<file path="src/rtl/pc_sequencer_pkg.sv">
// Shared encodings for the PC sequencer: branch conditions, trap causes, FSM states.
// Pure definitions; no logic, no latency, no flow control.
package pc_sequencer_pkg;

    typedef enum logic [1:0] {
        COND_BEQ  = 2'd0,
        COND_BNE  = 2'd1,
        COND_BLEZ = 2'd2,
        COND_BGTZ = 2'd3
    } cond_mode_e;

    localparam logic [1:0] CAUSE_OVF   = 2'd0;
    localparam logic [1:0] CAUSE_OPC   = 2'd1;
    localparam logic [1:0] CAUSE_RSVD  = 2'd2;
    localparam logic [1:0] CAUSE_ALIGN = 2'd3;

    typedef enum logic {
        ST_RUN  = 1'b0,
        ST_TRAP = 1'b1
    } state_e;

endpackage

</file>
<file path="src/rtl/pc_cond_eval.sv">
// Branch condition evaluator from ALU flags; purely combinational, no backpressure.
module pc_cond_eval
    import pc_sequencer_pkg::*;
(
    input  logic [1:0] cond_mode,
    input  logic       alu_zero,
    input  logic       alu_neg,
    output logic       cond_true
);

    always_comb begin
        cond_true = 1'b0;
        case (cond_mode_e'(cond_mode))
            COND_BEQ:  cond_true = alu_zero;
            COND_BNE:  cond_true = !alu_zero;
            COND_BLEZ: cond_true = alu_zero | alu_neg;
            COND_BGTZ: cond_true = !alu_zero & !alu_neg;
            default:   cond_true = 1'b0;
        endcase
    end

endmodule

</file>
<file path="src/rtl/pc_sequencer.sv">
// PC register with source mux, branch qualification and a one-cycle trap state.
// Writes land in pc_q one cycle after the strobe; no backpressure, strobes in TRAP are dropped.
module pc_sequencer
    import pc_sequencer_pkg::*;
#(
    parameter int               WIDTH    = 32,
    parameter int               NSRC     = 6,
    parameter int               SELW     = 3,
    parameter logic [WIDTH-1:0] RESET_PC = '0,
    parameter logic [WIDTH-1:0] EXC_VEC  = WIDTH'(32'h0000_00FC)
) (
    input  logic                  clk,
    input  logic                  reset,
    input  logic [NSRC*WIDTH-1:0] src_in,
    input  logic [SELW-1:0]       pc_sel,
    input  logic                  pc_write,
    input  logic                  pc_write_cond,
    input  logic [1:0]            cond_mode,
    input  logic                  alu_zero,
    input  logic                  alu_neg,
    input  logic                  exc_req,
    input  logic [1:0]            exc_code,
    output logic [WIDTH-1:0]      pc_next,
    output logic [WIDTH-1:0]      pc_q,
    output logic [WIDTH-1:0]      epc_q,
    output logic [1:0]            cause_q,
    output logic                  trap_active,
    output logic                  sel_err
);

    state_e           state_q, state_d;
    logic [WIDTH-1:0] pc_d, epc_d;
    logic [1:0]       cause_d;
    logic             sel_err_q, sel_err_d;
    logic             sel_ok;
    logic             cond_true;
    logic             do_write;

    // Out-of-range selects fall back to the current PC so the mux never latches.
    always_comb begin
        pc_next = pc_q;
        sel_ok  = 1'b0;
        for (int k = 0; k < NSRC; k++) begin
            if (pc_sel == SELW'(k)) begin
                pc_next = src_in[k*WIDTH +: WIDTH];
                sel_ok  = 1'b1;
            end
        end
    end

    pc_cond_eval u_cond_eval (
        .cond_mode (cond_mode),
        .alu_zero  (alu_zero),
        .alu_neg   (alu_neg),
        .cond_true (cond_true)
    );

    assign do_write    = pc_write | (pc_write_cond & cond_true);
    assign trap_active = (state_q == ST_TRAP);
    assign sel_err     = sel_err_q;

    always_comb begin
        state_d   = state_q;
        pc_d      = pc_q;
        epc_d     = epc_q;
        cause_d   = cause_q;
        sel_err_d = sel_err_q;
        case (state_q)
            ST_RUN: begin
                if (exc_req) begin
                    epc_d   = pc_q;
                    cause_d = exc_code;
                    state_d = ST_TRAP;
                end else if (do_write) begin
                    if (!sel_ok) begin
                        sel_err_d = 1'b1;
                    end else if (pc_next[1:0] != 2'b00) begin
                        epc_d   = pc_q;
                        cause_d = CAUSE_ALIGN;
                        state_d = ST_TRAP;
                    end else begin
                        pc_d = pc_next;
                    end
                end
            end
            ST_TRAP: begin
                // Vector table has one word per cause; sum wraps at WIDTH bits.
                pc_d    = EXC_VEC + (WIDTH'(cause_q) << 2);
                state_d = ST_RUN;
            end
            default: state_d = ST_RUN;
        endcase
    end

    always_ff @(posedge clk) begin
        if (reset) begin
            state_q   <= ST_RUN;
            pc_q      <= RESET_PC;
            epc_q     <= '0;
            cause_q   <= '0;
            sel_err_q <= 1'b0;
        end else begin
            state_q   <= state_d;
            pc_q      <= pc_d;
            epc_q     <= epc_d;
            cause_q   <= cause_d;
            sel_err_q <= sel_err_d;
        end
    end

endmodule

</file>
<file path="config.mk">
export PLATFORM = asap7
export DESIGN_NAME = pc_sequencer
export DESIGN_NICKNAME = d
export VERILOG_FILES = /design/src/rtl/pc_sequencer_pkg.sv /design/src/rtl/pc_cond_eval.sv /design/src/rtl/pc_sequencer.sv
export SDC_FILE = /design/constraint.sdc
export NUM_CORES = 1
export LEC_CHECK = 0
export ABC_AREA = 1
export BUFFER_PORTS_ARGS = -buffer_cell BUFx2_ASAP7_75t_R
export CORE_ASPECT_RATIO = 0.6
export CORE_UTILIZATION = 35
export CORNER = TC
export DETAILED_ROUTE_END_ITERATION = 6
export PLACE_DENSITY_LB_ADDON = 0.08
export SYNTH_ARGS = -nofsm -noshare
export SYNTH_HDL_FRONTEND = slang
export SYNTH_SLANG_ARGS = --single-unit
</file>
<file path="constraint.sdc">
# times in ps, capacitances in fF
create_clock -name clk -period 1150 [get_ports clk]
set_input_delay 287.5 -clock clk [delete_from_list [all_inputs] [get_ports clk]]
set_output_delay 287.5 -clock clk [all_outputs]
set_load 3 [all_outputs]
</file>
==> results of run 1 <==
==> layer usage <==
metal | wire length (um) | share of wire (%) | up-vias
M7 | 0 | 0 | -
M6 | 0 | 0 | 0
M5 | 226 | 7.0 | 0
M4 | 433 | 13 | 215
M3 | 1050 | 33 | 629
M2 | 1500 | 47 | 4370
M1 | - | - | 3290
==> stage by stage <==
stage / cell area, um2 / instances / hold slack, ps / worst slack (ps) / util (%)
final: 115 / 1216 / 52.3 / 173 / 44.5
after global routing: 115 / 1216 / 54.4 / 154 / 44.5
after CTS: 115 / 1216 / 53.0 / 182 / 44.5
after detailed placement: 113 / 1200 / 53.1 / 185 / 43.5
after global placement: 113 / 1200 / 51.5 / 186 / 43.5
after floorplan: 92.2 / 853 / 50.2 / 325 / -
==> cell usage in the layout, fill, tap and decap left out <==
master and n:
AND2x2 42, AND2x4 1, AND3x1 17, AND3x2 2, AO21x1 69, AOI211x1 10
AOI21x1 162, AOI221x1 2, BUFx10 1, BUFx2 305, BUFx24 2, BUFx3 9
BUFx4 9, BUFx4f 2, BUFx6f 1, DFFHQNx1 68, INVx1 130, INVx2 3
INVx3 3, INVx4 1, INVx6 1, NAND2x1 108, NAND2x2 1, NAND3x1 3
NOR2x1 73, NOR2x2 1, NOR3x1 1, NOR3x2 1, OA21x2 2, OAI21x1 79
OAI22x1 14, OR5x1 1
==> worst max-delay path, delay by kind of cell <==
family / cells / cell delay [ps]
AO/OA/AOI/OAI: 4 / 93
AND/OR/NAND/NOR: 4 / 165
buffers and inverters: 3 / 106
==> registers in the layout, summed over array words and instances (netlist names) <==
signal	count
sel_err	1
cause_q	2
pc_q	32
epc_q	32
trap_active	1
==> power groups by stage <==
stage	Sequential [W]	Combinational, W	Clock, W
after floorplan	0.0000812	0.0000754	0
after global placement	0.0000822	0.000106	0
after detailed placement	0.0000821	0.000106	0
after CTS	0.0000791	0.000106	0.0000682
after global routing	0.0000793	0.000111	0.0000708
final	0.0000791	0.000106	0.0000674
==> cell families (layout without fill, tap and decap cells) <==
family	after synthesis	count (layout)	share of synthesized area, %
AO/OA/AOI/OAI	338	338	41.8
buffers and inverters	196	467	12.1
flip-flops	68	68	21.5
AND/OR/NAND/NOR	251	251	24.6
==> final timing paths <==
kind              startpoint          to  slack (ps)  depth (start not counted)
setup reg to reg     pc_q[0]   epc_q[15]         699                         12
hold / removal       sel_err     sel_err          52                          1
hold reg to reg      sel_err     sel_err          52                          1
setup / recovery   pc_sel[0]  pc_next[2]         173                         11
==> layout make-up <==
class                   count  area (um2)  area share, %
repair buffers            315        23.2           20.1
inverters                 136        6.09           5.28
multi-input cells         589        61.2           53.1
well taps                  92        2.68           2.32
flip-flops and latches     68        19.8           17.2
clock inverters             2       0.190          0.164
clock buffers              14        2.23           1.93
==> summary.md, run 1 <==
| Metric | Value |
|---|---|
| Avg Synthesized Cell Area | ~0.11 um2 |
| DRT iter0 DRCs | between 150 and 200 |
| Share of layout cells above drive strength 1 | 34.4% |
| TNS Setup | 0 ps |
| Critical path launch point type | input port |
| Crit path arrival time | around 700 ps |
| PwrDens | about 2200 nW/um2 |
| Initial Util | approximately 36% |
| Combinational Power Share | 41.9% |
| Sequential element share of the synthesized area | between 20% and 30% |
| Antenna Cells | 0 |
| Maximum root-to-sink buffer count | 2 |
| Final wirelength | 3210 um |
| Crit-path max FO | 47 |
| Lkg Pwr | 105 nW |
| Nets | roughly 1300 |
| Worst-Margin Slew | 213 ps |
| Gpl congestion | between 0.5 and 0.6 |
| Prevailing post-synth register cell | DFFHQNx1 |
| Post-Syn Nets | 1059 |
| First-pass GRT wire length | 4650 um |
| HP Class | reg -> reg |
| CTS tree | built |
| Port-buffer cells | 305 |
| Vias in the first global route | 7880 |
| Initial DRT Pass Iterations | 4 |
| # DRC | 0 |
| Area contributors post-synth | DFFHQNx1, AOI21x1, NAND2x1 |
| Max Cap Viol | 0 |
| Hpwl dp | between 2000 and 3000 um |
| Die area | 335 um2 |
| H-tree depth | 3 |
| Post-Synthesis Cells | 853 |
| Total GRT Usage | 11.5% |
| Via count | 8504 |
| Period utilization | 85.0% |
| M3 Usage GRT | 15.2% |
| P_int | 0.000155 W |
| Top cell type's share of synthesized area | a little over a fifth |
| Post-CTS sizing | 0 |
| Worst Path Required | ~860 ps |
| Num CTS Buffers | 9 |
| Core area | 260 um2 |
| DR vias/cell | about 7 |
| Synth warn | 1 |
| Synth-to-Final Area Change | 25.1% |
| Fillers | 1547 |
| Clock root buffer | BUFx4 |
| RSZ-0062 raised after global routing | false |
| M2 Resource Use GR | between 30% and 40% |
| CP max stage cell | NOR2x1 |
| Crit path top cell by count | NAND2x1 |
| Status | completed |
| Cell Area, Synth | 92.2 um2 |
| Rows | 46 |
| # IOs | 306 |
| Post-CTS Hold Buffers | 0 |
| Minimum clock period after layout | 977 ps |
| Slew HR | about a third |
| Final hold violations | 0 |
| Final setup vio count | 0 |
| Overall Power | 0.000252 W |
| Skew final | 4.77 ps |
| Largest net degree at the start of global routing | 57 |
| Synth top cells by count | AOI21x1, INVx1, NAND2x1, OAI21x1, NOR2x1 |
| Clock share of power | 26.7% |
| DIE HEIGHT | 14.6 um |
| Worst-Skew Late Latency | between 60 and 70 ps |
| Setup Fix Bufs, Post-CTS | 0 |
| Sw frac | roughly two fifths |
| Setup CP Type | in -> out |
| Peak supply drop | between 0.7 and 0.8 mV |
| Remaining antenna violation count | 0 |
| Most Crowded Layer GR | M2 |
| Switch Pwr | 0.0000973 W |
| Yosys top cell by area | DFFHQNx1 |
| Synth Register Bits | 68 |
| Largest stage delay, worst path | between 70 and 80 ps |
| Wire per inst | 2.64 um |
| Most common cell in the netlist | AOI21x1 |
| Fin. max-slew vios | 0 |
| Async SR Flop Fraction | 0% |
| Sequential Power Share | 31.3% |
| Reg clk slew, reported paths | between 20 and 25 ps |
| # clock sinks | 68 |
| Die Width | 23.0 um |
| Synth cell types | 28 |
| Worst setup EP type | primary output |
| Peak Freq | 1020 MHz |
| M4 usage | between 6 and 7% |
| Total grt overflow | 0 |
| CP cell instances | BUFx2 > NOR2x1 > NAND2x1 > BUFx3 > NAND2x1 > OAI21x1 > AOI21x1 > AOI211x1 > OAI21x1 > NAND2x1 > BUFx2 |
Note: power is estimated with default switching activity, not from simulation.
==> inputs of run 2 (changes only) <==
==> constraint.sdc (replaced) <==
# times in ps, capacitances in fF
create_clock -name clk -period 920 [get_ports clk]
set_input_delay 230 -clock clk [delete_from_list [all_inputs] [get_ports clk]]
set_output_delay 230 -clock clk [all_outputs]
set_load 3 [all_outputs]
==> run 2 against run 1 <==
  * Power increased by 15%
  * Via count is 1.2% higher
  * First-iteration DRC count fell by 35%
  * Final area fell by 0.43%
  * Critical path depth unchanged
  * Sequential cell count is the same
  * Global-route usage is essentially flat
  * Critical endpoint is now pc_next[28]
  * Largest cell class unchanged
==> summary.md, run 2 (synthesis gave the netlist of run 1 again) <==
| Metric | Value |
|---|---|
| Setup Fix Bufs, Post-CTS | 0 (unchanged) |
| Crit path arrival time | 574 ps (-116 ps) |
| Largest stage delay, worst path | 53 ps (-27 ps) |
| Die area | 335 um2 (unchanged) |
| R2R cell count | 8 (-4) |
| Hold path startpoint | sel_err |
| Remaining antenna violation count | 0 (unchanged) |
| Via count | 8605 (+1.2%) |
| Gpl congestion | 0.601 (+2.2%) |
| Nets | 1328 (+0.23%) |
| CP max stage cell | INVx3 |
| Routed M4 length | 402 um (-7.2%) |
| Port-buffer cells | 305 (unchanged) |
| # DRC | 0 (unchanged) |
| Peak Freq | 1240 MHz |
| Reg2reg end | pc_q[0] |
| RSZ-0062 raised after global routing | false |
| Lkg Pwr | 104 nW (-0.69%) |
| R2r startpoint | pc_q[1] |
| Crit-path max FO | 34 (-28%) |
| Core area | 260 um2 (unchanged) |
| M3 wire length | 1070 um (+1.2%) |
| CTS tree | built |
| Leading cell type in the layout, fill and taps excluded | BUFx2 |
| Critical path launch point type | input port |
| Vias in the first global route | 7941 (+0.77%) |
| Period utilization | 87.4% |
| DR vias/cell | 7.06 (+0.94%) |
| Non-filler instance count after layout | 1219 (+0.25%) |
| Rows | 46 (unchanged) |
| CP Depth | 11 (unchanged) |
| Die Width | 23.0 um (unchanged) |
| Fillers | 1542 (-0.32%) |
| Synth-to-Final Area Change | 24.6% |
| Worst setup EP type | primary output |
| Hpwl dp | 2620 um (-0.29%) |
| Skew final | 3.15 ps (-1.62 ps) |
| Most frequent cells in the layout | BUFx2, AOI21x1, INVx1 |
| DIE HEIGHT | 14.6 um (unchanged) |
| Largest net degree at the start of global routing | 50 (-12%) |
| Worst-Margin Slew | 206 ps (-6.81 ps) |
| PwrDens | 2520 nW/um2 (+15%) |
| Hold path endpoint | sel_err |
| Post-CTS sizing | 0 (unchanged) |
| H-tree depth | 3 (unchanged) |
| # clock sinks | 68 (unchanged) |
| Overall Power | 0.000290 W (+15%) |
| Total grt overflow | 0 (unchanged) |
| Crit path buffers/inverters | 5 (+2) |
| Num CTS Buffers | 9 (unchanged) |
| Antenna Cells | 0 (unchanged) |
| Initial Util | 35.5% (unchanged) |
| R2R Setup Slk | 550 ps (-149 ps) |
| Setup CP Type | in -> out |
| Final setup vio count | 0 (unchanged) |
| Placed Cells | 1203 (+0.25%) |
| Crit path top cell by count | BUFx2 |
| DRT M2 WL | 1500 um (unchanged) |
| Minimum clock period after layout | around 800 ps |
| Wire per inst | 2.62 um (-0.84%) |
| First-pass GRT wire length | 4660 um (+0.24%) |
| Max Cap Viol | 0 (unchanged) |
| CP cell instances | BUFx2 > INVx4 > NAND2x2 > NOR2x2 > INVx3 > BUFx10 > NOR2x1 > AOI211x1 > OAI21x1 > NAND2x1 > BUFx2 |
| Hold depth | 1 (unchanged) |
| Max layer used | M5 |
| Clock root buffer | BUFx4 |
| # IOs | 306 (unchanged) |
| Status | completed |
| Worst Path Required | 690 ps (-173 ps) |
| Final wirelength | 3190 um (-0.59%) |
| TNS Setup | 0 ps (unchanged) |
| Worst-Skew Late Latency | 64 ps (about the same) |
| Maximum root-to-sink buffer count | 2 (unchanged) |
| Share of layout cells above drive strength 1 | 34.6% (+0.17 points) |
| Peak supply drop | 0.828 mV (+17%) |
| Reg clk slew, reported paths | 25 ps (+3 ps) |
| Initial DRT Pass Iterations | 5 (+1) |
| Fin. max-slew vios | 0 (unchanged) |
| DRT iter0 DRCs | 121 (-35%) |
| Final hold violations | 0 (unchanged) |
| Post-CTS Hold Buffers | 0 (unchanged) |
| Total GRT Usage | 11.4% (-0.033 points) |
| Layout Utilization | 44.3% (-0.19 points) |
| Largest regs | epc_q: 32 flops, pc_q: 32 flops, cause_q: 2 flops |
| Slew HR | 35.5% (+2.1 points) |
| HP Class | reg -> reg |
| Crit path max-delay family | buffers and inverters |
[run 2: changes by cell type in the layout (fill, tap and decap cells not counted)]
cell	change
INVx6	+1
BUFx24	-2
INVx5	+1
INVx3	+3
BUFx4f	-2
BUFx3	+2
[run 2: area by class of cell]
class | count | area (um2) | area share, %
Clock inverter | 7 | 0.627 | 0.545
Clock buffer | 9 | 0.919 | 0.799
Sequential cell | 68 | 19.8 | 17.3
Timing Repair Buffer | 318 | 23.5 | 20.5
Inverter | 136 | 6.09 | 5.30
Tap cell | 92 | 2.68 | 2.33
Multi-Input combinational cell | 589 | 61.2 | 53.3
[run 2: how the worst max path moves through the flow]
stage          startpoint           to  slack, ps
2_1_floorplan   pc_sel[0]  pc_next[21]        210
3_3_place_gp    pc_sel[2]  pc_next[29]        132
3_5_place_dp    pc_sel[2]  pc_next[30]        128
4_1_cts         pc_sel[2]  pc_next[30]        126
5_1_grt         pc_sel[2]  pc_next[28]        100
6_report        pc_sel[2]  pc_next[28]        116
[run 2: worst register-to-register path: stages (launching register included)]
cell and delay [ps]:
DFFHQNx1 60, OAI21x1 13, AOI21x1 14, OAI21x1 18, AOI21x1 14, OAI21x1 31, NOR3x2 44, AOI21x1 102
AND3x2 64
[run 2: metrics by stage]
step                worst slack [ps]  hold slack (ps)  instance area [um2]
floorplan                        210             50.2                 92.2
global placement                 132             51.8                  113
detailed placement               128             52.0                  113
CTS                              126             51.6                  115
global route                    99.9             52.7                  115
finish                           116             51.6                  115
[run 2: metal layers]
layer,GRT usage (%),vias to the layer above
M3,15.6,643
M4,5.71,226
M5,4.61,0
M6,0,0
M1,-,3296
M2,31.0,4440
M7,0,-
[run 2: where the power goes]
part	total, W	switching, W	leakage, nW	internal [W]
sequential	0.0000985	0.00000325	15.0	0.0000952
combinational	0.000133	0.0000830	86.9	0.0000495
clock	0.0000590	0.0000374	1.82	0.0000216
==> inputs of run 3 (changes only) <==
--- a/config.mk
+++ b/config.mk
@@ -6,6 +6,7 @@
 export NUM_CORES = 1
 export LEC_CHECK = 0
 export ABC_AREA = 1
+export ABC_CLOCK_PERIOD_IN_PS = 666
 export BUFFER_PORTS_ARGS = -buffer_cell BUFx2_ASAP7_75t_R
 export CORE_ASPECT_RATIO = 0.6
 export CORE_UTILIZATION = 35
==> constraint.sdc (replaced) <==
# times in ps, capacitances in fF
create_clock -name clk -period 666 [get_ports clk]
set_input_delay 166.5 -clock clk [delete_from_list [all_inputs] [get_ports clk]]
set_output_delay 166.5 -clock clk [all_outputs]
set_load 3 [all_outputs]
==> run 3 against run 2 <==
  * Cell count grew 0.90%
  * Non-clock buffer count increased by 11
  * Setup slack got worse by 61 ps
  * Clock power up 71%
  * Hold slack improved by 0.42 ps
  * Power grew 45%
==> summary.md, run 3 (synthesis gave the netlist of run 1 again) <==
| Metric | Value |
|---|---|
| Antenna Cells | 0 (unchanged) |
| Via count | 8525 (-0.93%) |
| M3 wire length | 1070 um (+0.28%) |
| Port-buffer cells | 305 (unchanged) |
| Status | completed |
| # clock sinks | 68 (unchanged) |
| Worst setup EP type | primary output |
| RSZ-0062 raised after global routing | false |
| Remaining antenna violation count | 0 (unchanged) |
| Final hold violations | 0 (unchanged) |
| Final setup vio count | 0 (unchanged) |
| Rows | 46 (unchanged) |
| HP Class | reg -> reg |
| Peak Freq | about 1600 MHz |
| Nets | 1339 (+0.83%) |
| Fin. max-slew vios | 0 (unchanged) |
| Largest regs | epc_q: 32 flops, pc_q: 32 flops, cause_q: 2 flops |
| Die area | 335 um2 (unchanged) |
| Initial DRT Pass Iterations | 4 (-1) |
| Post-CTS sizing | 0 (unchanged) |
| H-tree depth | 3 (unchanged) |
| # IOs | 306 (unchanged) |
| DIE HEIGHT | 14.6 um (unchanged) |
| Crit path arrival time | 445 ps (-130 ps) |
| Placed Cells | 1214 (+0.91%) |
| Maximum root-to-sink buffer count | 2 (unchanged) |
| Reg clk slew, reported paths | 25 ps (about the same) |
| Crit-path max FO | 34 (unchanged) |
| Num CTS Buffers | 9 (unchanged) |
| Setup CP Type | in -> out |
| Lkg Pwr | 107 nW (+3.1%) |
| Post-CTS Hold Buffers | 0 (unchanged) |
| TNS Setup | 0 ps (unchanged) |
| Synth-to-Final Area Change | 26.4% |
| Period utilization | 91.8% |
| Largest net degree at the start of global routing | 47 (-6.0%) |
| Max Cap Viol | 0 (unchanged) |
| Slew HR | 36.6% (+1.1 points) |
| Leading cell type in the layout, fill and taps excluded | BUFx2 |
| Skew final | 4.47 ps (+1.32 ps) |
| Gpl congestion | 0.603 (+0.32%) |
| Core area | 260 um2 (unchanged) |
| Fillers | 1547 (+0.32%) |
| Critical path launch point type | input port |
| Vias in the first global route | 7662 (-3.5%) |
| Clock root buffer | BUFx4 |
| Minimum clock period after layout | 611 ps |
| Initial Util | 35.5% (unchanged) |
| # DRC | 0 (unchanged) |
| Worst-Skew Late Latency | 66 ps (about the same) |
| Routed M4 length | 390 um (-3.0%) |
| Die Width | 23.0 um (unchanged) |
| Final wirelength | 3190 um (about the same) |
| DRT iter0 DRCs | 132 (+9.1%) |
| Total grt overflow | 0 (unchanged) |
| Worst-Margin Slew | 203 ps (-3.48 ps) |
| Non-filler instance count after layout | 1230 (+0.90%) |
| Peak supply drop | 1.24 mV (+50%) |
| Total GRT Usage | 11.3% (-0.16 points) |
| Share of layout cells above drive strength 1 | 35.2% (+0.63 points) |
| PwrDens | 3610 nW/um2 (+43%) |
| DRT M2 WL | 1520 um (+1.5%) |
| Hpwl dp | 2650 um (+1.1%) |
| Worst Path Required | 500 ps (-190 ps) |
| Most frequent cells in the layout | BUFx2, AOI21x1, INVx1 |
| Setup Fix Bufs, Post-CTS | 0 (unchanged) |
| DR vias/cell | 6.93 (-1.8%) |
| First-pass GRT wire length | 4570 um (-1.9%) |
| Wire per inst | 2.60 um (-0.96%) |
| CTS tree | built |
[run 3: cell types whose count changed in the layout (fill, tap and decap cells not counted), sizes merged]
| cell | previous run | this run |
|---|---|---|
| INV | 143 | 141 |
| BUF | 327 | 340 |
[run 3: power breakdown]
group | leakage, nW | internal, W | switching [W]
clock network | 2.69 | 0.0000497 | 0.0000511
registers | 15.0 | 0.000132 | 0.00000453
logic | 89.3 | 0.0000693 | 0.000115
[run 3: path summary, 6_finish.rpt]
check | endpoint | start | cells after the start | slack, ps
min reg2reg | sel_err | sel_err | 1 | 52
max | pc_next[8] | pc_sel[0] | 12 | 55
min | sel_err | sel_err | 1 | 52
max reg2reg | epc_q[2] | pc_q[0] | 11 | 311
[run 3: metal layers]
metal  vias to the layer above  GRT usage (%)
M2                        4390           31.1
M5                           2           4.08
M6                           0              0
M7                           -              0
M4                         204           5.76
M1                        3318              -
M3                         611           15.2
[run 3: worst max-delay path, cell delays in order]
cell and delay (ps):
BUFx2 24, NOR2x1 25, NAND2x1 24, BUFx6f 34, NOR2x1 19, AO21x1 30, AOI21x1 16, AOI21x1 14
OAI21x1 16, AOI21x1 19, INVx1 13, BUFx2 24
[run 3: layout make-up]
| type | instances | area (um2) | share of cell area [%] |
|---|---|---|---|
| clock inverters | 5 | 0.481 | 0.413 |
| inverters | 136 | 6.09 | 5.23 |
| well taps | 92 | 2.68 | 2.30 |
| repair buffers | 329 | 24.7 | 21.2 |
| flip-flops and latches | 68 | 19.8 | 17.0 |
| multi-input cells | 589 | 61.2 | 52.5 |
| clock buffers | 11 | 1.56 | 1.34 |
[run 3: stage by stage]
| stage | total power (W) | hold WS [ps] | setup WS [ps] | area, um2 | util (%) |
|---|---|---|---|---|---|
| 6_report | 0.000421 | 52.0 | 54.9 | 117 | 44.9 |
| 2_1_floorplan | 0.000270 | 50.2 | 83.4 | 92.2 | - |
| 3_5_place_dp | 0.000326 | 52.7 | 63.5 | 115 | 44.1 |
| 3_3_place_gp | 0.000326 | 51.6 | 64.2 | 115 | 44.1 |
| 5_1_grt | 0.000436 | 53.7 | 46.7 | 117 | 44.9 |
| 4_1_cts | 0.000424 | 52.3 | 62.9 | 117 | 44.9 |
